The PDK used here is IHP SG13G2 with a modified .lib file: the timing, capacitance and power values were changed, while the .lef, .gds and wire RC files are unchanged. All results below are for the modified .lib, and differ from what the original PDK gives.

## config.mk

```make
export PLATFORM = ihp-sg13g2
export DESIGN_NAME = pmsm_commutation_driver
export DESIGN_NICKNAME = d
export VERILOG_FILES = /design/src/rtl/pmsm_commutation_driver.sv
export SDC_FILE = /design/constraint.sdc
export NUM_CORES = 1
export LEC_CHECK = 0
export BUFFER_PORTS_ARGS = -buffer_cell sg13g2_buf_4
export CAP_MARGIN = 5
export CORE_MARGIN = 30
export CORE_UTILIZATION = 45
export CTS_CLUSTER_DIAMETER = 60
export CTS_CLUSTER_SIZE = 4
export DETAILED_ROUTE_END_ITERATION = 10
export LIB_FILES = /design/modified/sg13g2_stdcell_typ_1p20V_25C.lib
export SETUP_SLACK_MARGIN = 0.2
export SKIP_CTS_REPAIR_TIMING = 1
export SYNTH_ARGS = -nofsm -noshare
export SYNTH_HDL_FRONTEND = slang
export SYNTH_SLANG_ARGS = --single-unit
```

## constraint.sdc

```tcl
create_clock -name clk -period 2.5 [get_ports clk]
set_clock_uncertainty 0.15 [all_clocks]
set_input_delay 0.375 -clock clk [delete_from_list [all_inputs] [get_ports clk]]
set_output_delay 0.375 -clock clk [all_outputs]
set_load 0.05 [all_outputs]
```

## src/rtl/pmsm_commutation_driver.sv

```systemverilog
// Six-step commutation driver: position -> electrical sector -> phase pattern,
// gated by an edge-aligned PWM carrier, with IDLE/ALIGN/RUN/FAULT sequencing.
module pmsm_commutation_driver #(
    parameter int PWM_PERIOD    = 1000,
    parameter int POLE_PAIRS    = 30,
    parameter int ALIGN_PERIODS = 16
) (
    input  logic        clk,
    input  logic        rst_n,
    input  logic        enable,
    input  logic        dir,
    input  logic [15:0] duty,
    input  logic [15:0] position_in,
    input  logic        fault_in,
    output logic [2:0]  V_phase,
    output logic [2:0]  sector,
    output logic        pwm_sync,
    output logic [1:0]  state
);

    typedef enum logic [1:0] {
        IDLE  = 2'd0,
        ALIGN = 2'd1,
        RUN   = 2'd2,
        FAULT = 2'd3
    } state_t;

    localparam logic [15:0] PERIOD     = 16'(PWM_PERIOD);
    localparam logic [15:0] CNT_LAST   = 16'(PWM_PERIOD - 1);
    localparam logic [15:0] ALIGN_LAST = 16'(ALIGN_PERIODS - 1);
    localparam logic [31:0] PP         = 32'(POLE_PAIRS);

    state_t      r_state;
    logic [15:0] r_cnt;
    logic [15:0] r_duty_l;
    logic [15:0] r_align_cnt;
    logic [2:0]  r_vphase;
    logic [2:0]  r_sector;
    logic        r_sync;

    state_t      w_state_n;
    logic [15:0] w_cnt_n;
    logic [15:0] w_duty_n;
    logic [15:0] w_align_n;
    logic [15:0] w_duty_sat;
    logic [15:0] w_elec;
    logic [2:0]  w_raw;
    logic [2:0]  w_sector;
    logic [2:0]  w_pattern;
    logic [2:0]  w_vphase_n;
    logic        w_pwm_on;
    logic        w_period_end;
    logic        w_active;
    logic        w_active_n;
    logic        w_sync_n;

    assign w_duty_sat   = (duty > PERIOD) ? PERIOD : duty;
    assign w_elec       = 16'(32'(position_in) * PP);
    assign w_raw        = 3'(({3'b000, w_elec} * 19'd6) >> 16);
    assign w_sector     = dir ? ((w_raw >= 3'd3) ? w_raw - 3'd3 : w_raw + 3'd3) : w_raw;
    assign w_period_end = (r_cnt == CNT_LAST);
    assign w_active     = (r_state == ALIGN) || (r_state == RUN);

    always_comb begin
        case (w_sector)
            3'd0:    w_pattern = 3'b001;
            3'd1:    w_pattern = 3'b011;
            3'd2:    w_pattern = 3'b010;
            3'd3:    w_pattern = 3'b110;
            3'd4:    w_pattern = 3'b100;
            default: w_pattern = 3'b101;
        endcase
    end

    // Fault dominates everything; leaving FAULT needs both fault and enable low.
    always_comb begin
        w_state_n = r_state;
        if (fault_in) begin
            w_state_n = FAULT;
        end else begin
            case (r_state)
                FAULT:   if (!enable) w_state_n = IDLE;
                IDLE:    if (enable) w_state_n = ALIGN;
                ALIGN: begin
                    if (!enable)
                        w_state_n = IDLE;
                    else if (w_period_end && r_align_cnt == ALIGN_LAST)
                        w_state_n = RUN;
                end
                default: if (!enable) w_state_n = IDLE;
            endcase
        end
    end

    always_comb begin
        w_active_n = (w_state_n == ALIGN) || (w_state_n == RUN);
        w_cnt_n    = 16'd0;
        w_align_n  = r_align_cnt;
        w_duty_n   = r_duty_l;
        if (w_active_n && w_active)
            w_cnt_n = w_period_end ? 16'd0 : r_cnt + 16'd1;
        if (r_state == IDLE && w_state_n == ALIGN)
            w_align_n = 16'd0;
        else if (r_state == ALIGN && w_period_end)
            w_align_n = r_align_cnt + 16'd1;
        if (w_period_end || (r_state == IDLE && w_state_n == ALIGN))
            w_duty_n = w_duty_sat;
        w_pwm_on = (w_cnt_n < w_duty_n);
        w_sync_n = w_active_n && (w_cnt_n == 16'd0);
        case (w_state_n)
            ALIGN:   w_vphase_n = w_pwm_on ? 3'b001 : 3'b000;
            RUN:     w_vphase_n = w_pwm_on ? w_pattern : 3'b000;
            default: w_vphase_n = 3'b000;
        endcase
    end

    // Outputs are registered from the next-state view so they line up with the carrier.
    always_ff @(posedge clk or negedge rst_n) begin
        if (!rst_n) begin
            r_state     <= IDLE;
            r_cnt       <= 16'd0;
            r_duty_l    <= 16'd0;
            r_align_cnt <= 16'd0;
            r_vphase    <= 3'b000;
            r_sector    <= 3'd0;
            r_sync      <= 1'b0;
        end else begin
            r_state     <= w_state_n;
            r_cnt       <= w_cnt_n;
            r_duty_l    <= w_duty_n;
            r_align_cnt <= w_align_n;
            r_vphase    <= w_vphase_n;
            r_sector    <= w_sector;
            r_sync      <= w_sync_n;
        end
    end

    assign V_phase  = r_vphase;
    assign sector   = r_sector;
    assign pwm_sync = r_sync;
    assign state    = r_state;

endmodule

```

## ihp-sg13g2_excerpts/config.mk

```make
# From ihp-sg13g2/config.mk (excerpt)
# The design's config.mk overrides what is set with ?=.
export DONT_USE_CELLS += \
sg13g2_lgcp_1 \
sg13g2_sighold \
sg13g2_slgcp_1 \
sg13g2_dfrbp_2
export IO_PLACER_V ?= Metal2
export IO_PLACER_H ?= Metal3
export MIN_ROUTING_LAYER    ?= Metal2
export MAX_ROUTING_LAYER    ?= Metal5
```

## ihp-sg13g2_excerpts/tech.lef

```lef
# From ihp-sg13g2/lef/sg13g2_tech.lef (excerpt)
LAYER Metal2
  TYPE ROUTING ;
  DIRECTION VERTICAL ;
  PITCH 0.48 ;
  WIDTH 0.20 ;
END Metal2
LAYER Metal3
  TYPE ROUTING ;
  DIRECTION HORIZONTAL ;
  PITCH 0.42 ;
  WIDTH 0.20 ;
END Metal3
LAYER Metal4
  TYPE ROUTING ;
  DIRECTION VERTICAL ;
  PITCH 0.48 ;
  WIDTH 0.20 ;
END Metal4
LAYER Metal5
  TYPE ROUTING ;
  DIRECTION HORIZONTAL ;
  PITCH 0.42 ;
  WIDTH 0.20 ;
END Metal5
# From ihp-sg13g2/lef/sg13g2_stdcell.lef (excerpt)
SITE CoreSite
  CLASS CORE ;
  SIZE 0.48 BY 3.78 ;
END CoreSite
```

## ihp-sg13g2_excerpts/setRC.tcl

```tcl
# From ihp-sg13g2/setRC.tcl (excerpt)
# Resistance in kohm and capacitance in pF, per um of wire. Final timing uses extracted values instead.
set_layer_rc -layer Metal2 -resistance 2.53519E-03 -capacitance 1.69121E-04
set_layer_rc -layer Metal3 -resistance 1.54329E-03 -capacitance 1.82832E-04
set_layer_rc -layer Metal4 -resistance 6.31424E-04 -capacitance 1.66454E-04
set_layer_rc -layer Metal5 -resistance 6.84051E-04 -capacitance 8.57431E-05
set_wire_rc -signal -resistance 2.07259E-03 -capacitance 1.73072E-04
set_wire_rc -clock -resistance 2.48603E-03 -capacitance 1.44812E-04
```

## ihp-sg13g2_excerpts/modified/cells.lib

```liberty
/* Modified .lib (not the original IHP SG13G2 values) */
/* An excerpt, not the whole library; the values are the modified ones that the flow read. It holds,
   for a selection of cell families, the type with the most instances after synthesis of the first
   run. It also covers part of the worst setup path after layout of the first run. Delay tables are
   given for some arcs of that path, cut to the rows and columns near its slews and loads. Where
   several tables fit an arc's edges, the slowest sets its delay; tables that set no delay on this
   path are left out. The other tables are samples, cut to their first index points. Everything else
   is left out. */
/* /design/modified/sg13g2_stdcell_typ_1p20V_25C.lib (modified) */
library (sg13g2_stdcell_typ_1p20V_25C) {
  delay_model : table_lookup;
  capacitive_load_unit (1,pf);
  leakage_power_unit : "1pW";
  time_unit : "1ns";
  voltage_unit : "1V";
  nom_voltage : 1.2;
  power_lut_template (POWER_7x7ds1) {
    variable_1 : input_transition_time;
    variable_2 : total_output_net_capacitance;
  }
  lu_table_template (TIMING_DELAY_7x7ds1) {
    variable_1 : input_net_transition;
    variable_2 : total_output_net_capacitance;
  }
  power_lut_template (passive_POWER_7x1ds1) {
    variable_1 : input_transition_time;
  }
  cell (sg13g2_a21oi_1) {
    area : 9.072;
    cell_leakage_power : 53.8042;
    pin (Y) {
      direction : "output";
      function : "!((A1*A2)+B1)";
    }
    pin (A1) {
      direction : "input";
      capacitance : 0.00352629;
      rise_capacitance : 0.00349353;
      fall_capacitance : 0.00355905;
    }
    pin (A2) {
      direction : "input";
      capacitance : 0.0035679;
      rise_capacitance : 0.00362211;
      fall_capacitance : 0.0035137;
    }
    pin (B1) {
      direction : "input";
      capacitance : 0.0033676;
      rise_capacitance : 0.0034501;
      fall_capacitance : 0.00328511;
    }
  }
  cell (sg13g2_a221oi_1) {
    area : 14.5152;
    pin (Y) {
      direction : "output";
      function : "!((A1*A2)+(B1*B2)+C1)";
      timing () {
        related_pin : "A1";
        timing_sense : negative_unate;
        timing_type : combinational;
        when : "(A2 * !B1 * !B2 * !C1)";
        cell_fall (TIMING_DELAY_7x7ds1) {
          index_1 ("0.0186, 0.0966, 0.174, 0.3294");
          index_2 ("0.001, 0.0234, 0.039");
          values ( \
            "0.050285, 0.148373, 0.212604", \
            "0.0856821, 0.189653, 0.254045", \
            "0.109485, 0.227381, 0.29422", \
            "0.144368, 0.288633, 0.365059" \
          );
        }
      }
    }
    pin (A1) {
      direction : "input";
      capacitance : 0.00347086;
      rise_capacitance : 0.00344126;
      fall_capacitance : 0.00350046;
    }
    pin (A2) {
      direction : "input";
      capacitance : 0.00351289;
      rise_capacitance : 0.00356939;
      fall_capacitance : 0.0034564;
    }
    pin (B1) {
      direction : "input";
      capacitance : 0.0034217;
      rise_capacitance : 0.00341197;
      fall_capacitance : 0.00343143;
    }
    pin (B2) {
      direction : "input";
      capacitance : 0.00353409;
      rise_capacitance : 0.00360974;
      fall_capacitance : 0.00345845;
    }
    pin (C1) {
      direction : "input";
      capacitance : 0.0033414;
      rise_capacitance : 0.00343204;
      fall_capacitance : 0.00325076;
    }
  }
  cell (sg13g2_and2_1) {
    area : 9.072;
    cell_leakage_power : 82.566;
    pin (X) {
      direction : "output";
      function : "(A*B)";
      timing () {
        related_pin : "A";
        timing_sense : positive_unate;
        timing_type : combinational;
        cell_fall (TIMING_DELAY_7x7ds1) {
          index_1 ("0.0186, 0.0966, 0.174");
          index_2 ("0.001, 0.0234");
          values ( \
            "0.0479234, 0.0954533", \
            "0.0764469, 0.125162", \
            "0.094225, 0.144302" \
          );
        }
      }
    }
    pin (A) {
      direction : "input";
      capacitance : 0.00256799;
      rise_capacitance : 0.00256981;
      fall_capacitance : 0.00256615;
    }
    pin (B) {
      direction : "input";
      capacitance : 0.00256148;
      rise_capacitance : 0.00261539;
      fall_capacitance : 0.00250757;
    }
  }
  cell (sg13g2_buf_1) {
    area : 7.2576;
    cell_leakage_power : 49.6426;
    pin (X) {
      direction : "output";
      function : "A";
    }
    pin (A) {
      direction : "input";
      capacitance : 0.00251236;
      rise_capacitance : 0.00254493;
      fall_capacitance : 0.0024798;
    }
  }
  cell (sg13g2_buf_2) {
    area : 9.072;
    pin (X) {
      direction : "output";
      function : "A";
      timing () {
        related_pin : "A";
        timing_sense : positive_unate;
        timing_type : combinational;
        cell_fall (TIMING_DELAY_7x7ds1) {
          index_1 ("0.0186, 0.0966, 0.174, 0.3294");
          index_2 ("0.001, 0.0468");
          values ( \
            "0.0451753, 0.0907003", \
            "0.0720232, 0.11851", \
            "0.0896747, 0.137571", \
            "0.114577, 0.165995" \
          );
        }
      }
    }
    pin (A) {
      direction : "input";
      capacitance : 0.00290738;
      rise_capacitance : 0.00295593;
      fall_capacitance : 0.00285883;
    }
  }
  cell (sg13g2_dfrbpq_1) {
    area : 48.9888;
    cell_leakage_power : 418.623;
    pin (Q) {
      direction : "output";
      function : "IQ";
      timing () {
        related_pin : "CLK";
        timing_sense : non_unate;
        timing_type : rising_edge;
        cell_rise (TIMING_DELAY_7x7ds1) {
          index_1 ("0.0186, 0.0966, 0.174");
          index_2 ("0.001, 0.0234");
          values ( \
            "0.121923, 0.172814", \
            "0.151229, 0.202568", \
            "0.171251, 0.222495" \
          );
        }
      }
    }
    pin (CLK) {
      direction : "input";
      capacitance : 0.00390525;
      rise_capacitance : 0.00418678;
      fall_capacitance : 0.00357679;
      internal_power () {
        rise_power (passive_POWER_7x1ds1) {
          index_1 ("0.0186, 0.0966, 0.174");
          values ( \
            "0.00673855, 0.0065029, 0.00651901" \
          );
        }
      }
    }
    pin (D) {
      direction : "input";
      capacitance : 0.00200166;
      rise_capacitance : 0.00198744;
      fall_capacitance : 0.00201591;
    }
    pin (RESET_B) {
      direction : "input";
      capacitance : 0.00717219;
      rise_capacitance : 0.00718619;
      fall_capacitance : 0.00716052;
    }
    ff (IQ,IQN) {
      clear : "RESET_B'";
      clocked_on : "CLK";
      next_state : "D";
    }
  }
  cell (sg13g2_inv_1) {
    area : 5.4432;
    cell_leakage_power : 43.4722;
    pin (Y) {
      direction : "output";
      function : "!(A)";
      timing () {
        related_pin : "A";
        timing_sense : negative_unate;
        timing_type : combinational;
        cell_rise (TIMING_DELAY_7x7ds1) {
          index_1 ("0.0186, 0.0966");
          index_2 ("0.001, 0.0234");
          values ( \
            "0.0211816, 0.0874438", \
            "0.0410284, 0.1312" \
          );
        }
      }
    }
    pin (A) {
      direction : "input";
      capacitance : 0.00410045;
      rise_capacitance : 0.00417446;
      fall_capacitance : 0.00402647;
    }
  }
  cell (sg13g2_mux2_1) {
    area : 18.144;
    cell_leakage_power : 110.853;
    pin (X) {
      direction : "output";
      function : "(!S*A0)+(S*A1)";
      timing () {
        related_pin : "A0";
        timing_sense : positive_unate;
        timing_type : combinational;
        cell_rise (TIMING_DELAY_7x7ds1) {
          index_1 ("0.0186, 0.0966");
          index_2 ("0.001, 0.0234");
          values ( \
            "0.0482127, 0.0913093", \
            "0.0698852, 0.113185" \
          );
        }
      }
    }
    pin (A0) {
      direction : "input";
      capacitance : 0.00358691;
      rise_capacitance : 0.00364168;
      fall_capacitance : 0.00353212;
    }
    pin (A1) {
      direction : "input";
      capacitance : 0.00372115;
      rise_capacitance : 0.0037757;
      fall_capacitance : 0.00366659;
    }
    pin (S) {
      direction : "input";
      capacitance : 0.0065149;
      rise_capacitance : 0.0065746;
      fall_capacitance : 0.0064552;
    }
  }
  cell (sg13g2_nand2_1) {
    area : 7.2576;
    cell_leakage_power : 60.9342;
    pin (Y) {
      direction : "output";
      function : "!(A*B)";
      timing () {
        related_pin : "B";
        timing_sense : negative_unate;
        timing_type : combinational;
        cell_fall (TIMING_DELAY_7x7ds1) {
          index_1 ("0.0966, 0.174, 0.3294");
          index_2 ("0.001, 0.0234, 0.039");
          values ( \
            "0.0495464, 0.137, 0.190508", \
            "0.0613961, 0.162978, 0.219122", \
            "0.0766365, 0.205496, 0.268666" \
          );
        }
      }
      internal_power () {
        related_pin : "B";
        rise_power (POWER_7x7ds1) {
          index_1 ("0.0186, 0.0966");
          index_2 ("0.001, 0.0234, 0.039");
          values ( \
            "0.00126598, 0.00136173, 0.00134571", \
            "0.00116697, 0.00127338, 0.00127676" \
          );
        }
      }
    }
    pin (A) {
      direction : "input";
      capacitance : 0.0040403;
      rise_capacitance : 0.0040987;
      fall_capacitance : 0.00398191;
    }
    pin (B) {
      direction : "input";
      capacitance : 0.00416937;
      rise_capacitance : 0.00433444;
      fall_capacitance : 0.00400428;
    }
  }
  cell (sg13g2_nor2_1) {
    area : 7.2576;
    cell_leakage_power : 38.974;
    pin (Y) {
      direction : "output";
      function : "!(A+B)";
    }
    pin (A) {
      direction : "input";
      capacitance : 0.0031319;
      rise_capacitance : 0.00310255;
      fall_capacitance : 0.00316126;
    }
    pin (B) {
      direction : "input";
      capacitance : 0.00300663;
      rise_capacitance : 0.00308255;
      fall_capacitance : 0.0029307;
    }
  }
  cell (sg13g2_nor2b_1) {
    area : 9.072;
    pin (Y) {
      direction : "output";
      function : "!(A+!B_N)";
      timing () {
        related_pin : "A";
        timing_sense : negative_unate;
        timing_type : combinational;
        cell_rise (TIMING_DELAY_7x7ds1) {
          index_1 ("0.0186, 0.0966");
          index_2 ("0.001, 0.0234");
          values ( \
            "0.0264915, 0.126066", \
            "0.0436906, 0.15252" \
          );
        }
      }
    }
    pin (A) {
      direction : "input";
      capacitance : 0.00301118;
      rise_capacitance : 0.0030873;
      fall_capacitance : 0.00293507;
    }
    pin (B_N) {
      direction : "input";
      capacitance : 0.00233391;
      rise_capacitance : 0.00236501;
      fall_capacitance : 0.00230281;
    }
  }
  cell (sg13g2_o21ai_1) {
    area : 9.072;
    cell_leakage_power : 98.7792;
    pin (Y) {
      direction : "output";
      function : "!((A1+A2)*B1)";
      timing () {
        related_pin : "A2";
        timing_sense : negative_unate;
        timing_type : combinational;
        cell_rise (TIMING_DELAY_7x7ds1) {
          index_1 ("0.0186, 0.0966, 0.174");
          index_2 ("0.001, 0.0234, 0.039");
          values ( \
            "0.0631625, 0.233673, 0.349635", \
            "0.0949292, 0.272151, 0.388493", \
            "0.117225, 0.309739, 0.426554" \
          );
        }
      }
      internal_power () {
        related_pin : "B1";
        rise_power (POWER_7x7ds1) {
          index_1 ("0.0186, 0.0966, 0.174");
          index_2 ("0.001, 0.0234");
          values ( \
            "0.00136365, 0.00177718", \
            "0.00124016, 0.00158713", \
            "0.00135955, 0.00147065" \
          );
        }
      }
    }
    pin (A1) {
      direction : "input";
      capacitance : 0.00354013;
      rise_capacitance : 0.00363739;
      fall_capacitance : 0.00344287;
    }
    pin (A2) {
      direction : "input";
      capacitance : 0.00350763;
      rise_capacitance : 0.00370392;
      fall_capacitance : 0.00331134;
    }
    pin (B1) {
      direction : "input";
      capacitance : 0.00337011;
      rise_capacitance : 0.0034646;
      fall_capacitance : 0.00327562;
    }
  }
  cell (sg13g2_or2_1) {
    area : 9.072;
    cell_leakage_power : 97.6607;
    pin (X) {
      direction : "output";
      function : "(A+B)";
      timing () {
        related_pin : "A";
        timing_sense : positive_unate;
        timing_type : combinational;
        cell_rise (TIMING_DELAY_7x7ds1) {
          index_1 ("0.0186, 0.0966, 0.174");
          index_2 ("0.001, 0.0234, 0.039");
          values ( \
            "0.0366384, 0.0795216, 0.107753", \
            "0.0607948, 0.104018, 0.132284", \
            "0.0763731, 0.120162, 0.148401" \
          );
        }
      }
    }
    pin (A) {
      direction : "input";
      capacitance : 0.00239469;
      rise_capacitance : 0.00238552;
      fall_capacitance : 0.00240384;
    }
    pin (B) {
      direction : "input";
      capacitance : 0.00222821;
      rise_capacitance : 0.00227849;
      fall_capacitance : 0.00217791;
    }
  }
  cell (sg13g2_xnor2_1) {
    area : 14.5152;
    cell_leakage_power : 177.238;
    pin (Y) {
      direction : "output";
      function : "!(A^B)";
    }
    pin (A) {
      direction : "input";
      capacitance : 0.00618397;
      rise_capacitance : 0.00622048;
      fall_capacitance : 0.00614746;
    }
    pin (B) {
      direction : "input";
      capacitance : 0.00559714;
      rise_capacitance : 0.00562057;
      fall_capacitance : 0.00557371;
    }
  }
  cell (sg13g2_xor2_1) {
    area : 14.5152;
    pin (X) {
      direction : "output";
      function : "(A^B)";
      timing () {
        related_pin : "B";
        timing_sense : positive_unate;
        timing_type : combinational;
        when : "!A";
        cell_fall (TIMING_DELAY_7x7ds1) {
          index_1 ("0.0186, 0.0966");
          index_2 ("0.001, 0.0234");
          values ( \
            "0.0510076, 0.0893819", \
            "0.0706721, 0.109956" \
          );
        }
      }
    }
    pin (A) {
      direction : "input";
      capacitance : 0.0063198;
      rise_capacitance : 0.00639502;
      fall_capacitance : 0.00624457;
    }
    pin (B) {
      direction : "input";
      capacitance : 0.00564917;
      rise_capacitance : 0.00573845;
      fall_capacitance : 0.0055599;
    }
  }
}
```

The following results are with the modified .lib, not the original.
# ---- Word level (Yosys, flattened, before mapping)
# Index checks and enable logic that the tools add are counted.
# Widths: inputs -> output; s select.
dict set report totals {
  ff_bits 57
  in_bits 37
  output_inout_bits 9
}
dict set report op_classes {
  addsub 4
  n_mul 2
  n_lt_le_gt_ge 3
  eq_ne 10
  mux 18
  reduce_logical 12
}
# op n
set op_table {}
lappend op_table {{$mux 16} 6}
lappend op_table {{$add 16x1->16 const B} 2}
lappend op_table {{$mul 15x2->17 const B} 1}
lappend op_table {{$eq 16x10->1 const B} 1}
lappend op_table {{$eq 16x4->1 const B} 1}
lappend op_table {{$gt 16x10->1 const B} 1}
lappend op_table {{$logic_not 16->1} 1}
lappend op_table {{$lt 16x16->1} 1}
lappend op_table {{$mul 16x4->15 const B} 1}
lappend op_table {{$pmux 3 s5} 1}
lappend op_table {{$mux 2} 5}
lappend op_table {{$mux 3} 3}
lappend op_table {{$eq 3x2->1 const B} 2}
lappend op_table {{$pmux 3 s2} 1}
lappend op_table {{$logic_and 1x1->1} 5}
lappend op_table {{$eq 2x1->1 const B} 2}
lappend op_table {{$eq 2x2->1 const B} 2}
lappend op_table {{$pmux 2 s2} 1}
lappend op_table {{$add 3x2->3 const B} 1}
lappend op_table {{$eq 3x1->1 const B} 1}
lappend op_table {{$eq 3x3->1 const B} 1}
lappend op_table {{$ge 3x2->1 const B} 1}
lappend op_table {{$logic_not 3->1} 1}
lappend op_table {{$logic_or 1x1->1} 3}
lappend op_table {{other kinds (4)} 4}

# ---- Longest topological paths before layout
# Gate-level depths: netlist of the first run.
dict set report depth {
  ltp_word 13
  ltp_mapped 18
  ltp_nobuf 14
}

# ---- Worst setup path after synthesis of the first run
# No wires, ideal clock.
dict set report synth_path {
  kind {input to register}
  from {in position_in[4]}
  to {reg r_sector[0], in the netlist sector[0]}
  arrival_time_ns 2.060
  setup_slack_ns 0.195
  stages 15
  n_path_buf 2
  cell_sequence {buf_8 and2_1 a21o_1 a221oi_1 buf_1 a21o_1 a22oi_1 o21ai_1 and4_2 a221oi_1 a21o_1 a21o_1 a221oi_1 o21ai_1 xor2_1}
}
dict set report synth_via {
  elab_chain_len 5
}
# item line
set synth_lines {}
lappend synth_lines {{from (decl)} 13} ;# input logic [15:0] position_in,
lappend synth_lines {{$mul 16x4->15 (*)} 58} ;# assign w_elec = 16'(32'(position_in) * PP);
lappend synth_lines {{$mul 15x2->17 (*)} 59} ;# assign w_raw = 3'(({3'b000, w_elec} * 19'd6) >> 16);
lappend synth_lines {{$add 3x2->3 (tied with other cells)} 60} ;# assign w_sector = dir ? ((w_raw >= 3'd3) ? w_raw - 3'd3 : w_raw + 3'd3) : w_raw;
lappend synth_lines {{$mux 3} 60}
lappend synth_lines {{$mux 3 (*)} 60}
lappend synth_lines {{named net w_sector[0]} 48} ;# logic [2:0] w_sector;
lappend synth_lines {{to (signal assigned)} 133} ;# r_sector <= w_sector;
lappend synth_lines {{to (decl)} 38} ;# logic [2:0] r_sector;
# Mark *: on every way through the listed nets, which the timed path passes. The rest lies on a longest branch.
# A chain may end at the register's enable or synchronous reset.

# ---- Worst setup path after layout of the first run
dict set report layout_path {
  from {in position_in[5]}
  to {reg r_sector[0], in the netlist sector[0]}
}
# Same word-level chain as after synthesis.

# ---- The excerpt's cells in the synthesized netlist of the first run
# cell_type n area_um2
set synth_cell_usage {}
lappend synth_cell_usage {nand2_1 73 529.8}
lappend synth_cell_usage {o21ai_1 70 635.0}
lappend synth_cell_usage {nor2_1 63 457.2}
lappend synth_cell_usage {dfrbpq_1 57 2792.4}
lappend synth_cell_usage {inv_1 39 212.3}
lappend synth_cell_usage {a21oi_1 36 326.6}
lappend synth_cell_usage {buf_1 34 246.8}
lappend synth_cell_usage {and2_1 31 281.2}
lappend synth_cell_usage {a221oi_1 25 362.9}
lappend synth_cell_usage {xnor2_1 25 362.9}
lappend synth_cell_usage {nor2b_1 20 181.4}
lappend synth_cell_usage {xor2_1 18 261.3}
lappend synth_cell_usage {or2_1 13 117.9}
lappend synth_cell_usage {mux2_1 11 199.6}
lappend synth_cell_usage {buf_2 9 81.6}
lappend synth_cell_usage {{types not in the excerpt (23)} 199 2283.5}
lappend synth_cell_usage {total 723 9332.4}

# ---- Cell delays on the worst setup path of the routed design of the first run
# With extracted wires. A load is pins plus wire; the timer also models wire resistance, so a delay can differ from the table's value at that load.
dict set report layout_launch {
  kind {input to register}
  port_arrival_ns 0.3750
}
# cell_type pins edge_in_out wire_delay_in_ns input_slew_ns load_cap_pF arc_delay_ns out_arrival_ns
set layout_arcs {}
lappend layout_arcs {buf_8 A->X fall->fall 0.0002 0.0003 0.0486 0.0522 0.4274}
lappend layout_arcs {buf_16 A->X fall->fall 0.0009 0.0237 0.0521 0.0548 0.4830}
lappend layout_arcs {buf_4 A->X fall->fall 0.0017 0.0188 0.0393 0.0655 0.5502}
lappend layout_arcs {buf_2 A->X fall->fall 0.0008 0.0321 0.0266 0.0752 0.6263}
lappend layout_arcs {nor2b_1 A->Y fall->rise 0.0002 0.0390 0.0146 0.0928 0.7193}
lappend layout_arcs {o21ai_1 A1->Y rise->fall 0.0001 0.1022 0.0050 0.1002 0.8196}
lappend layout_arcs {buf_2 A->X fall->fall 0.0000 0.0598 0.0127 0.0710 0.8907}
lappend layout_arcs {buf_1 A->X fall->fall 0.0001 0.0242 0.0038 0.0459 0.9368}
lappend layout_arcs {buf_1 A->X fall->fall 0.0000 0.0164 0.0038 0.0435 0.9803}
lappend layout_arcs {buf_1 A->X fall->fall 0.0000 0.0162 0.0030 0.0418 1.0222}
lappend layout_arcs {buf_1 A->X fall->fall 0.0000 0.0144 0.0051 0.0452 1.0673}
lappend layout_arcs {buf_1 A->X fall->fall 0.0001 0.0187 0.0031 0.0429 1.1103}
lappend layout_arcs {buf_1 A->X fall->fall 0.0000 0.0148 0.0032 0.0418 1.1521}
lappend layout_arcs {buf_1 A->X fall->fall 0.0000 0.0148 0.0046 0.0444 1.1965}
lappend layout_arcs {buf_1 A->X fall->fall 0.0001 0.0177 0.0070 0.0497 1.2462}
lappend layout_arcs {xor2_1 B->X fall->fall 0.0001 0.0228 0.0152 0.0763 1.3227}
lappend layout_arcs {and2_1 A->X fall->fall 0.0002 0.0678 0.0038 0.0718 1.3947}
lappend layout_arcs {o21ai_1 A2->Y fall->rise 0.0000 0.0201 0.0097 0.1302 1.5249}
lappend layout_arcs {nand2_1 B->Y rise->fall 0.0000 0.1379 0.0078 0.0847 1.6096}
lappend layout_arcs {a221oi_1 B2->Y fall->rise 0.0001 0.0676 0.0050 0.1585 1.7683}
lappend layout_arcs {a221oi_1 A1->Y rise->fall 0.0000 0.1288 0.0063 0.1216 1.8900}
lappend layout_arcs {buf_2 A->X fall->fall 0.0001 0.0970 0.0153 0.0866 1.9766}
lappend layout_arcs {o21ai_1 A1->Y fall->rise 0.0001 0.0276 0.0094 0.1393 2.1159}
lappend layout_arcs {xor2_1 A->X rise->rise 0.0001 0.1354 0.0026 0.0825 2.1985}
dict set report layout_path_end {
  arrival_time_ns 2.1985
  t_required_ns 2.4753
  setup_slack_ns 0.2768
}

The following results are with the modified .lib, not the original.
==> results.md, run 1 <==
- Outcome: complete, but fails checks
- Violated checks: fanout limit
- CP Cell Sequence: buf_8, buf_16, buf_4, buf_2, nor2b_1, o21ai_1, buf_2, buf_1, buf_1, buf_1, buf_1, buf_1, buf_1, buf_1, buf_1, xor2_1, and2_1, o21ai_1, nand2_1, a221oi_1, a221oi_1, buf_2, o21ai_1, xor2_1
- Routed wire per std cell: 22.6 microns
- Post-Syn Area per Cell: 12.9 sq um
- Worst slew pin tran: 462 ps
- Hold Crit Endpoint: r_duty_l[14]
- Setup violations, final: 0
- Hold Startpoint: r_duty_l[14]
- Share of layout cells above drive strength 1: 11.5%
- Via Count: 5386
- Routability cong.: 0.490
- Clk sinks: 57
- TAP cells: 0
- Skew-Pair Late Insertion Delay: 220 ps
- Synth top cells by count: nand2_1, o21ai_1, nor2_1
- Sequential-to-total area share from yosys stat: 29.9%
- Post-synth top area share: 29.9%
- Design area: 11100 sq um
- Final worst-path cycle share: 88.9%
- Placed Instance Area: 9980 sq um
- Hold path cells: 1
- Crit-path max FO: 8
- Drt first pass iters: 5
- R2r endpoint: V_phase[0]
- Total CTS buffers: 17
- CP peak stage delay: 160 ps
- Reg clk slew, reported paths: 20 ps
- Fillers: 1208
- Reg2Reg Depth: 15
- Row cnt: 38
- CP top delay family: buffers and inverters
- Die Ht: 204 microns
- Hold crit path type: register to register
- Fmax: 0.450 GHz
- Crit path from: position_in[5]
- Synth Instances: 723
- Port Buffers: 44
- Yosys cell types: 38
- Pins over their fanout limit: 1
- Yosys top cell by area: dfrbpq_1
- R2r setup slk: 380 ps
- Initial antenna violation count: 0
- Main synth FF type: dfrbpq_1
- Tot GR Track Use: 6.00%
- First-pass GRT wire length: 30300 microns
- DRC: 0
- Core Util, Final: 54.1%
- Syn_nets: 760
- Startpoint Class: primary input
- Setup Crit Path Kind: primary input to register
- Post-Syn Area: 9330 sq um
- Yosys reg bits: 57
- R2R Path Start: r_cnt[7]
- Die footprint: 41600 sq um
- Slew headroom: 81.6%
- Critical path buffer and inverter count: 14
- Vias in the first global route: 5087
- TritonCTS clock tree: done
- Dpl cells: 791
- Worst ir drop on vdd: 6.94 mV
- Power Density: 255 nW/um^2
- WP data arrival: 2200 ps
- Via-to-Cell Ratio: 6.41
- Grt total ovfl: 0
- H-tree depth: 4
- Final WL: 19000 microns
- Hold_ws: 82.0 ps
- N_diodes: 0
- Setup TNS: 0 ps
- Fin nets: 872
- Critical path endpoint category: register
- Synth Warn #: 1
- P_leak: 0.459 uW
- Largest net degree at the start of global routing: 17
- MaxCap Viol Count: 0
- Non-Filler Instances: 840
- Slew Viols, Final: 0
- Final ANT Viol Nets: 0
- DP Wirelength: 14900 microns
- Min cycle time layout: 2220 ps
- Root buf cell: buf_8
- Initial Util: 45.3%
- Max Buffers Root-to-Sink: 2
- RSZ-0062 raised after global routing: no
- CP required: 2480 ps
- Initial DRC count: 248
- CP most frequent cell: buf_1
- Die width: 204 microns
- Slowest CP cell: a221oi_1
- Core box area: 20600 sq um
- Count leader, synth: nand2_1
- P&R area growth vs syn: 19.4%
- Final Hold Vio Count: 0
- Synth area leaders: dfrbpq_1, o21ai_1, nand2_1
- I/O Pins: 46
[routing by layer]
metal | GRT usage, % | routed length, microns
Metal3 | 8.37 | 7330
Metal4 | 0.0631 | 901
Metal2 | 16.5 | 10700
Metal5 | 0 | 18
[state kept, by name, summed over array words and instances (netlist names)]
name	flops
pwm_sync	1
r_cnt	16
r_align_cnt	16
sector	3
V_phase	3
state	2
r_duty_l	16
[per-stage QoR]
step | worst slack (ps) | power, uW
2_1_floorplan | 195 | 1290
3_3_place_gp | -10.6 | 1450
5_1_grt | 182 | 2970
3_5_place_dp | -68.0 | 1470
6_report | 277 | 2840
4_1_cts | 163 | 2810
[cell families after synthesis]
logic type,share of synthesized area [%]
xor gates and xnor gates,6.69
buffers and inverters,8.59
and+or+nand+nor,33.2
muxes,2.14
DFF,29.9
AOI/OAI and AO/OA,19.5
[how the worst max path moves through the flow]
stage / to / cells past startpoint / slack [ps]
5_1_grt: sector[0] / 24 / 180
2_1_floorplan: sector[0] / 15 / 190
4_1_cts: sector[0] / 19 / 160
3_3_place_gp: sector[1] / 17 / -10
3_5_place_dp: sector[0] / 19 / -70
6_report: sector[0] / 24 / 280
[worst reg2reg max path, stage delays in order (launching register included)]
cell and delay (ps):
dfrbpq_1 170, and4_1 170, and4_1 150, buf_1 140
a21oi_1 110, buf_1 110, nand2b_1 90, a21o_1 120
and4_1 140, a221oi_1 100, nor4_1 130, or3_1 90
nor2b_1 120, nor2b_1 110, nand3b_1 80, nand3_1 40
[cells in the final DEF (no fill, tap or decap), drive strengths merged, types with 20 or more instances in the layout]
cell type  synthesis  routed
buf               54     164
nand2             74      74
o21ai             70      70
nor2              65      65
dfrbpq            57      57
inv               42      49
a21oi             36      36
nand3             32      32
and2              32      32
xnor2             25      25
a221oi            25      25
a22oi             23      23
nor2b             20      20
[where the power goes]
group | switching (uW) | total, uW | internal, uW
logic | 418 | 683 | 265
clock network | 420 | 1320 | 901
registers | 25.9 | 833 | 807
total | 864 | 2840 | 1970
[cell type report]
| cell class | count | area [sq um] | area share [%] |
|---|---|---|---|
| clock buffers | 17 | 749 | 6.72 |
| clock inverters | 7 | 38.1 | 0.342 |
| inverters | 42 | 245 | 2.20 |
| multi-input cells | 570 | 5750 | 51.6 |
| flip-flops and latches | 57 | 2790 | 25.1 |
| repair buffers | 147 | 1570 | 14.1 |
Note: power is estimated with default switching activity, not from simulation.
==> inputs of run 2 (changes only) <==
- GPL_ROUTABILITY_DRIVEN: not set -> 0
- clock period: 2.5 -> 2.8 ns (I/O delays scaled with it)
The following results are with the modified .lib, not the original.
==> results.md, run 2 (synthesis results as in run 1) <==
- Hold Crit Endpoint: r_duty_l[14] (unchanged)
- Area of the multi-input gates: 5740 sq um (was 5750 sq um)
- Drt first pass iters: 5 (unchanged)
- Final ANT Viol Nets: 0 (unchanged)
- Die Ht: 204 microns (unchanged)
- Leading registers by flop count: r_align_cnt: 16 flops, r_cnt: 16 flops, r_duty_l: 16 flops (unchanged)
- Min cycle time layout: 2400 ps
- I/O Pins: 46 (unchanged)
- Storage element area: 2790 sq um (unchanged)
- Die width: 204 microns (unchanged)
- Final Hold Vio Count: 0 (unchanged)
- Fmax: 0.416 GHz
- CP most frequent cell: o21ai_1 (was buf_1)
- Violated checks: fanout limit (unchanged)
- H-tree depth: 4 (unchanged)
- DP Wirelength: 14800 microns (was 14900 microns)
- Pins over their fanout limit: 1 (unchanged)
- Total CTS buffers: 17 (unchanged)
- Worst ir drop on vdd: 2.33 mV (was 6.94 mV)
- CP required: 2770 ps (was 2480 ps)
- Hold Startpoint: r_duty_l[14] (unchanged)
- TritonCTS clock tree: done (unchanged)
- Reg2Reg Depth: 14 (was 15)
- Most common cell after layout, fill and taps aside: nand2_1 (was buf_1)
- Grt total ovfl: 0 (unchanged)
- CP Cell Sequence: buf_4, buf_1, buf_1, nand3b_1, a21o_1, o21ai_1, o21ai_1, buf_1, nand3_1, a221oi_1, buf_2, nor4_1, nor4_1, o21ai_1, xnor2_1, and2_1, o21ai_1, nand3_1 (was buf_8, buf_16, buf_4, buf_2, nor2b_1, o21ai_1, buf_2, buf_1, buf_1, buf_1, buf_1, buf_1, buf_1, buf_1, buf_1, xor2_1, and2_1, o21ai_1, nand2_1, a221oi_1, a221oi_1, buf_2, o21ai_1, xor2_1)
- Setup Crit Path Kind: primary input to register (unchanged)
- Pwr Total: 2490 uW (was 2840 uW)
- MaxCap Viol Count: 0 (unchanged)
- Initial antenna violation count: 0 (unchanged)
- N_diodes: 0 (unchanged)
- CP top delay family: compound AO/OA/AOI/OAI gates (was buffers and inverters)
- Crit-path max FO: 8 (unchanged)
- First-pass GRT wire length: 30200 microns (was 30300 microns)
- Max Buffers Root-to-Sink: 2 (unchanged)
- Slew headroom: 81.2% (was 81.6%)
- Routed wire per std cell: 22.7 microns (was 22.6 microns)
- Commonest non-fill, non-tap cells in the layout: nand2_1, o21ai_1, buf_1, nor2_1, dfrbpq_1 (was buf_1, nand2_1, o21ai_1, nor2_1, dfrbpq_1)
- Row cnt: 38 (unchanged)
- Slew Viols, Final: 0 (unchanged)
- Fillers: 1203 (was 1208)
- R2r setup slk: 510 ps (was 380 ps)
- P&R area growth vs syn: 15.0% (was 19.4%)
- Die footprint: 41600 sq um (unchanged)
- Core Util, Final: 52.1% (was 54.1%)
- Port Buffers: 44 (unchanged)
- Slowest CP cell: nor4_1 (was a221oi_1)
- Setup TNS: 0 ps (unchanged)
- Clk sinks: 57 (unchanged)
- Largest net degree at the start of global routing: 17 (unchanged)
- Outcome: complete, but fails checks (unchanged)
- Critical path buffer and inverter count: 5 (was 14)
- Initial Util: 45.3% (unchanged)
- Setup violations, final: 0 (unchanged)
- Tot GR Track Use: 5.96% (was 6.00%)
- Worst slew pin tran: 470 ps (was 462 ps)
- CP peak stage delay: 200 ps (was 160 ps)
- Hold_ws: 79.5 ps (was 82.0 ps)
- Final worst-path cycle share: 85.8%
- DRC: 0 (unchanged)
- RSZ-0062 raised after global routing: no (unchanged)
- R2r endpoint: V_phase[0] (unchanged)
- Final WL: 18400 microns (was 19000 microns)
- Dpl cells: 780 (was 791)
- Skew-Pair Late Insertion Delay: 220 ps (about the same)
- Reg clk slew, reported paths: 20 ps (about the same)
- Core box area: 20600 sq um (unchanged)
- Via Count: 5187 (was 5386)
- Power Density: 232 nW/um^2 (was 255 nW/um^2)
- Startpoint Class: primary input (unchanged)
- P_leak: 0.479 uW (was 0.459 uW)
- Fin nets: 842 (was 872)
- Vias in the first global route: 4998 (was 5087)
- Critical path endpoint category: register (unchanged)
- WP data arrival: 2370 ps (was 2200 ps)
- Share of layout cells above drive strength 1: 9.26% (was 11.5%)
- Root buf cell: buf_8 (unchanged)
- Initial DRC count: 331 (was 248)
- Non-Filler Instances: 810 (was 840)
- Hold path cells: 1 (unchanged)
- TAP cells: 0 (unchanged)
- Hold crit path type: register to register (unchanged)
- Via-to-Cell Ratio: 6.40 (was 6.41)
- R2R Path Start: r_cnt[7] (unchanged)
## run 2: changes by cell type in the layout (fill, tap and decap cells not counted), sizes merged
| cell | previous run | this run |
|---|---|---|
| buf | 164 | 134 |
## run 2: final cells by class
class | count | area share (%)
multi-input combinational | 570 | 53.5
sequential | 57 | 26.0
timing repair buffer | 117 | 11.0
clock buffer | 17 | 6.98
inverter | 42 | 2.21
clock inverter | 7 | 0.355
## run 2: stage by stage
stage | cell area, sq um | worst slack (ps)
after global routing | 10700 | 194
after global placement | 9900 | 119
after detailed placement | 9900 | 62.5
after floorplan | 9330 | 450
after CTS | 10700 | 291
final | 10700 | 399
## run 2: worst max-delay path by stage
stage,startpoint,end,cells after the start
after global routing,position_in[5],V_phase[0],18
after global placement,position_in[5],sector[0],15
after detailed placement,position_in[5],sector[0],17
final,position_in[5],V_phase[0],18
after floorplan,position_in[4],sector[0],15
after CTS,position_in[5],sector[0],17
## run 2: metal layers
metal	part of all wire [%]	wire length, microns	vias up	track usage [%]
Metal5	0	0	-	0
Metal3	39	7100	129	8.18
Metal2	58	10600	2311	16.6
Metal4	3.4	617	0	0
Metal1	-	-	2747	-
## run 2: power by group
| group | switching, uW | internal, uW |
|---|---|---|
| combinational | 363 | 207 |
| sequential | 22.7 | 721 |
| clock | 370 | 805 |
## run 2: worst reg2reg max path: stages (launching register included)
cell	delay, ps
dfrbpq_1	170
and4_1	170
and4_1	180
buf_1	130
a21oi_1	260
nand2b_1	160
a21o_1	140
and4_1	140
a221oi_1	90
nor4_1	140
or3_1	100
nor2b_1	130
nor2b_1	110
nand3b_1	80
nand3_1	40
==> inputs of run 3 (changes only) <==
- SETUP_SLACK_MARGIN: 0.2 -> 0.4
The following results are with the modified .lib, not the original.
==> results.md, run 3 (synthesis results as in run 1) <==
- Initial Util: 45.3% (unchanged)
- Setup TNS: 0 ps (unchanged)
- Area of the multi-input gates: 5770 sq um (was 5740 sq um)
- Initial DRC count: 332 (was 331)
- Hold crit path type: register to register (unchanged)
- DP Wirelength: 14800 microns (unchanged)
- Drt first pass iters: 4 (was 5)
- Startpoint Class: primary input (unchanged)
- Storage element area: 2790 sq um (unchanged)
- Comb pwr share: 24.4% (was 22.9%)
- Slew headroom: 81.1% (was 81.2%)
- TAP cells: 0 (unchanged)
- Reg2Reg Depth: 15 (was 14)
- Hold path cells: 1 (unchanged)
- I/O Pins: 46 (unchanged)
- Clock Power Share: 46.4% (was 47.2%)
- First-pass GRT wire length: 30200 microns (unchanged)
- H-tree depth: 4 (unchanged)
- Tot GR Track Use: 5.96% (unchanged)
- Row cnt: 38 (unchanged)
- Die footprint: 41600 sq um (unchanged)
- Violated checks: fanout limit (unchanged)
- CP Cell Sequence: buf_4, buf_2, nor2_2, buf_1, nor2_1, a221oi_1, buf_2, a21o_1, a22oi_1, o21ai_1, and4_2, o21ai_1, a21o_1, a21o_1, a221oi_1, buf_2, o21ai_1, xor2_1 (was buf_4, buf_1, buf_1, nand3b_1, a21o_1, o21ai_1, o21ai_1, buf_1, nand3_1, a221oi_1, buf_2, nor4_1, nor4_1, o21ai_1, xnor2_1, and2_1, o21ai_1, nand3_1)
- Switching share of power: 30.5% (was 30.4%)
- Core box area: 20600 sq um (unchanged)
- MaxCap Viol Count: 0 (unchanged)
- Critical path endpoint category: register (unchanged)
- Die Ht: 204 microns (unchanged)
- Skew-Pair Late Insertion Delay: 220 ps (about the same)
- Fillers: 1197 (was 1203)
- Pwr Total: 2540 uW (was 2490 uW)
- Die width: 204 microns (unchanged)
- Setup violations, final: 0 (unchanged)
- Crit-path max FO: 6 (was 8)
- Worst ir drop on vdd: 2.33 mV (about the same)
- Final ANT Viol Nets: 0 (unchanged)
- Via-to-Cell Ratio: 6.35 (was 6.40)
- Final Hold Vio Count: 0 (unchanged)
- Leading registers by flop count: r_align_cnt: 16 flops, r_cnt: 16 flops, r_duty_l: 16 flops (unchanged)
- Reg clk slew, reported paths: 20 ps (about the same)
- Outcome: complete, but fails checks (unchanged)
- Clk sinks: 57 (unchanged)
- Final worst-path cycle share: 83.3% (was 85.8%)
- WP data arrival: 2310 ps (was 2370 ps)
- Pins over their fanout limit: 1 (unchanged)
- Routed wire per std cell: 22.6 microns (was 22.7 microns)
- Seq pwr share: 29.3% (was 29.9%)
- Vias in the first global route: 4998 (unchanged)
- Share of layout cells above drive strength 1: 11.9% (was 9.26%)
- CP peak stage delay: 200 ps (about the same)
- CP required: 2770 ps (about the same)
- Total CTS buffers: 17 (unchanged)
- Largest net degree at the start of global routing: 17 (unchanged)
- Max Buffers Root-to-Sink: 2 (unchanged)
- Slew Viols, Final: 0 (unchanged)
- Fmax: 0.429 GHz (was 0.416 GHz)
- N_diodes: 0 (unchanged)
- Worst slew pin tran: 474 ps (was 470 ps)
- CP top delay family: compound AO/OA/AOI/OAI gates (unchanged)
- Initial antenna violation count: 0 (unchanged)
- Root buf cell: buf_8 (unchanged)
- Most common cell after layout, fill and taps aside: buf_1 (was nand2_1)
- TritonCTS clock tree: done (unchanged)
- Grt total ovfl: 0 (unchanged)
- WP depth: 18 (unchanged)
- Via Count: 5320 (was 5187)
- Final WL: 18900 microns (was 18400 microns)
- P_leak: 0.461 uW (was 0.479 uW)
- Fin nets: 870 (was 842)
- Min cycle time layout: 2330 ps (was 2400 ps)
- Port Buffers: 44 (unchanged)
- Sw power: 773 uW (was 756 uW)
- DRC: 0 (unchanged)
- Slowest CP cell: and4_2 (was nor4_1)
- RSZ-0062 raised after global routing: no (unchanged)
- Critical path buffer and inverter count: 5 (unchanged)
- P&R area growth vs syn: 18.8% (was 15.0%)
- Power Density: 229 nW/um^2 (was 232 nW/um^2)
- Cell-internal power: 1760 uW (was 1730 uW)
- Setup Crit Path Kind: primary input to register (unchanged)
- Commonest non-fill, non-tap cells in the layout: buf_1, nand2_1, o21ai_1, nor2_1, dfrbpq_1 (was nand2_1, o21ai_1, buf_1, nor2_1, dfrbpq_1)
## run 3: cell count changes in the layout (fill, tap and decap cells not counted), sizes merged
cell | before | now
buf | 134 | 162
## run 3: power groups by stage
stage | clock, uW | sequential (uW) | combinational, uW
2_1_floorplan | 0 | 781 | 372
3_3_place_gp | 0 | 746 | 534
3_5_place_dp | 0 | 747 | 553
4_1_cts | 1190 | 744 | 554
5_1_grt | 1230 | 749 | 679
6_report | 1180 | 743 | 618
## run 3: per-stage QoR
| step | utilization [%] | hold WS (ps) | instance area (sq um) | setup WS, ps | instances |
|---|---|---|---|---|---|
| floorplan | - | 62.7 | 9330 | 450 | 723 |
| finish | 53.8 | 80.1 | 11100 | 467 | 838 |
| detailed placement | 48.0 | 76.1 | 9900 | 62.5 | 780 |
| global route | 53.8 | 97.2 | 11100 | 337 | 838 |
| CTS | 51.8 | 81.1 | 10700 | 291 | 804 |
| global placement | 48.0 | 78.4 | 9900 | 119 | 780 |
## run 3: worst paths after layout
path                                     end           start  slack (ps)
worst max-delay path               sector[0]  position_in[2]         470
worst max register to register    V_phase[0]        r_cnt[7]         560
worst min-delay path            r_duty_l[14]    r_duty_l[14]          80
min in group asynchronous           r_cnt[2]           rst_n         190
max in group asynchronous          sector[1]           rst_n        1760
worst min register to register  r_duty_l[14]    r_duty_l[14]          80
## run 3: area by class of cell
cell class / count / area share, %
clock buffers: 17 / 6.76
clock inverters: 7 / 0.344
inverters: 42 / 2.19
multi-input cells: 570 / 52.0
flip-flops and latches: 57 / 25.2
repair buffers: 145 / 13.5
## run 3: per-layer routing
layer   track usage (%)  vias to the layer above  routed length [microns]
Metal5                0                        -                        0
Metal4                0                        0                      672
Metal3             8.18                      157                     7200
Metal2             16.6                     2355                    11000
Metal1                -                     2808                        -
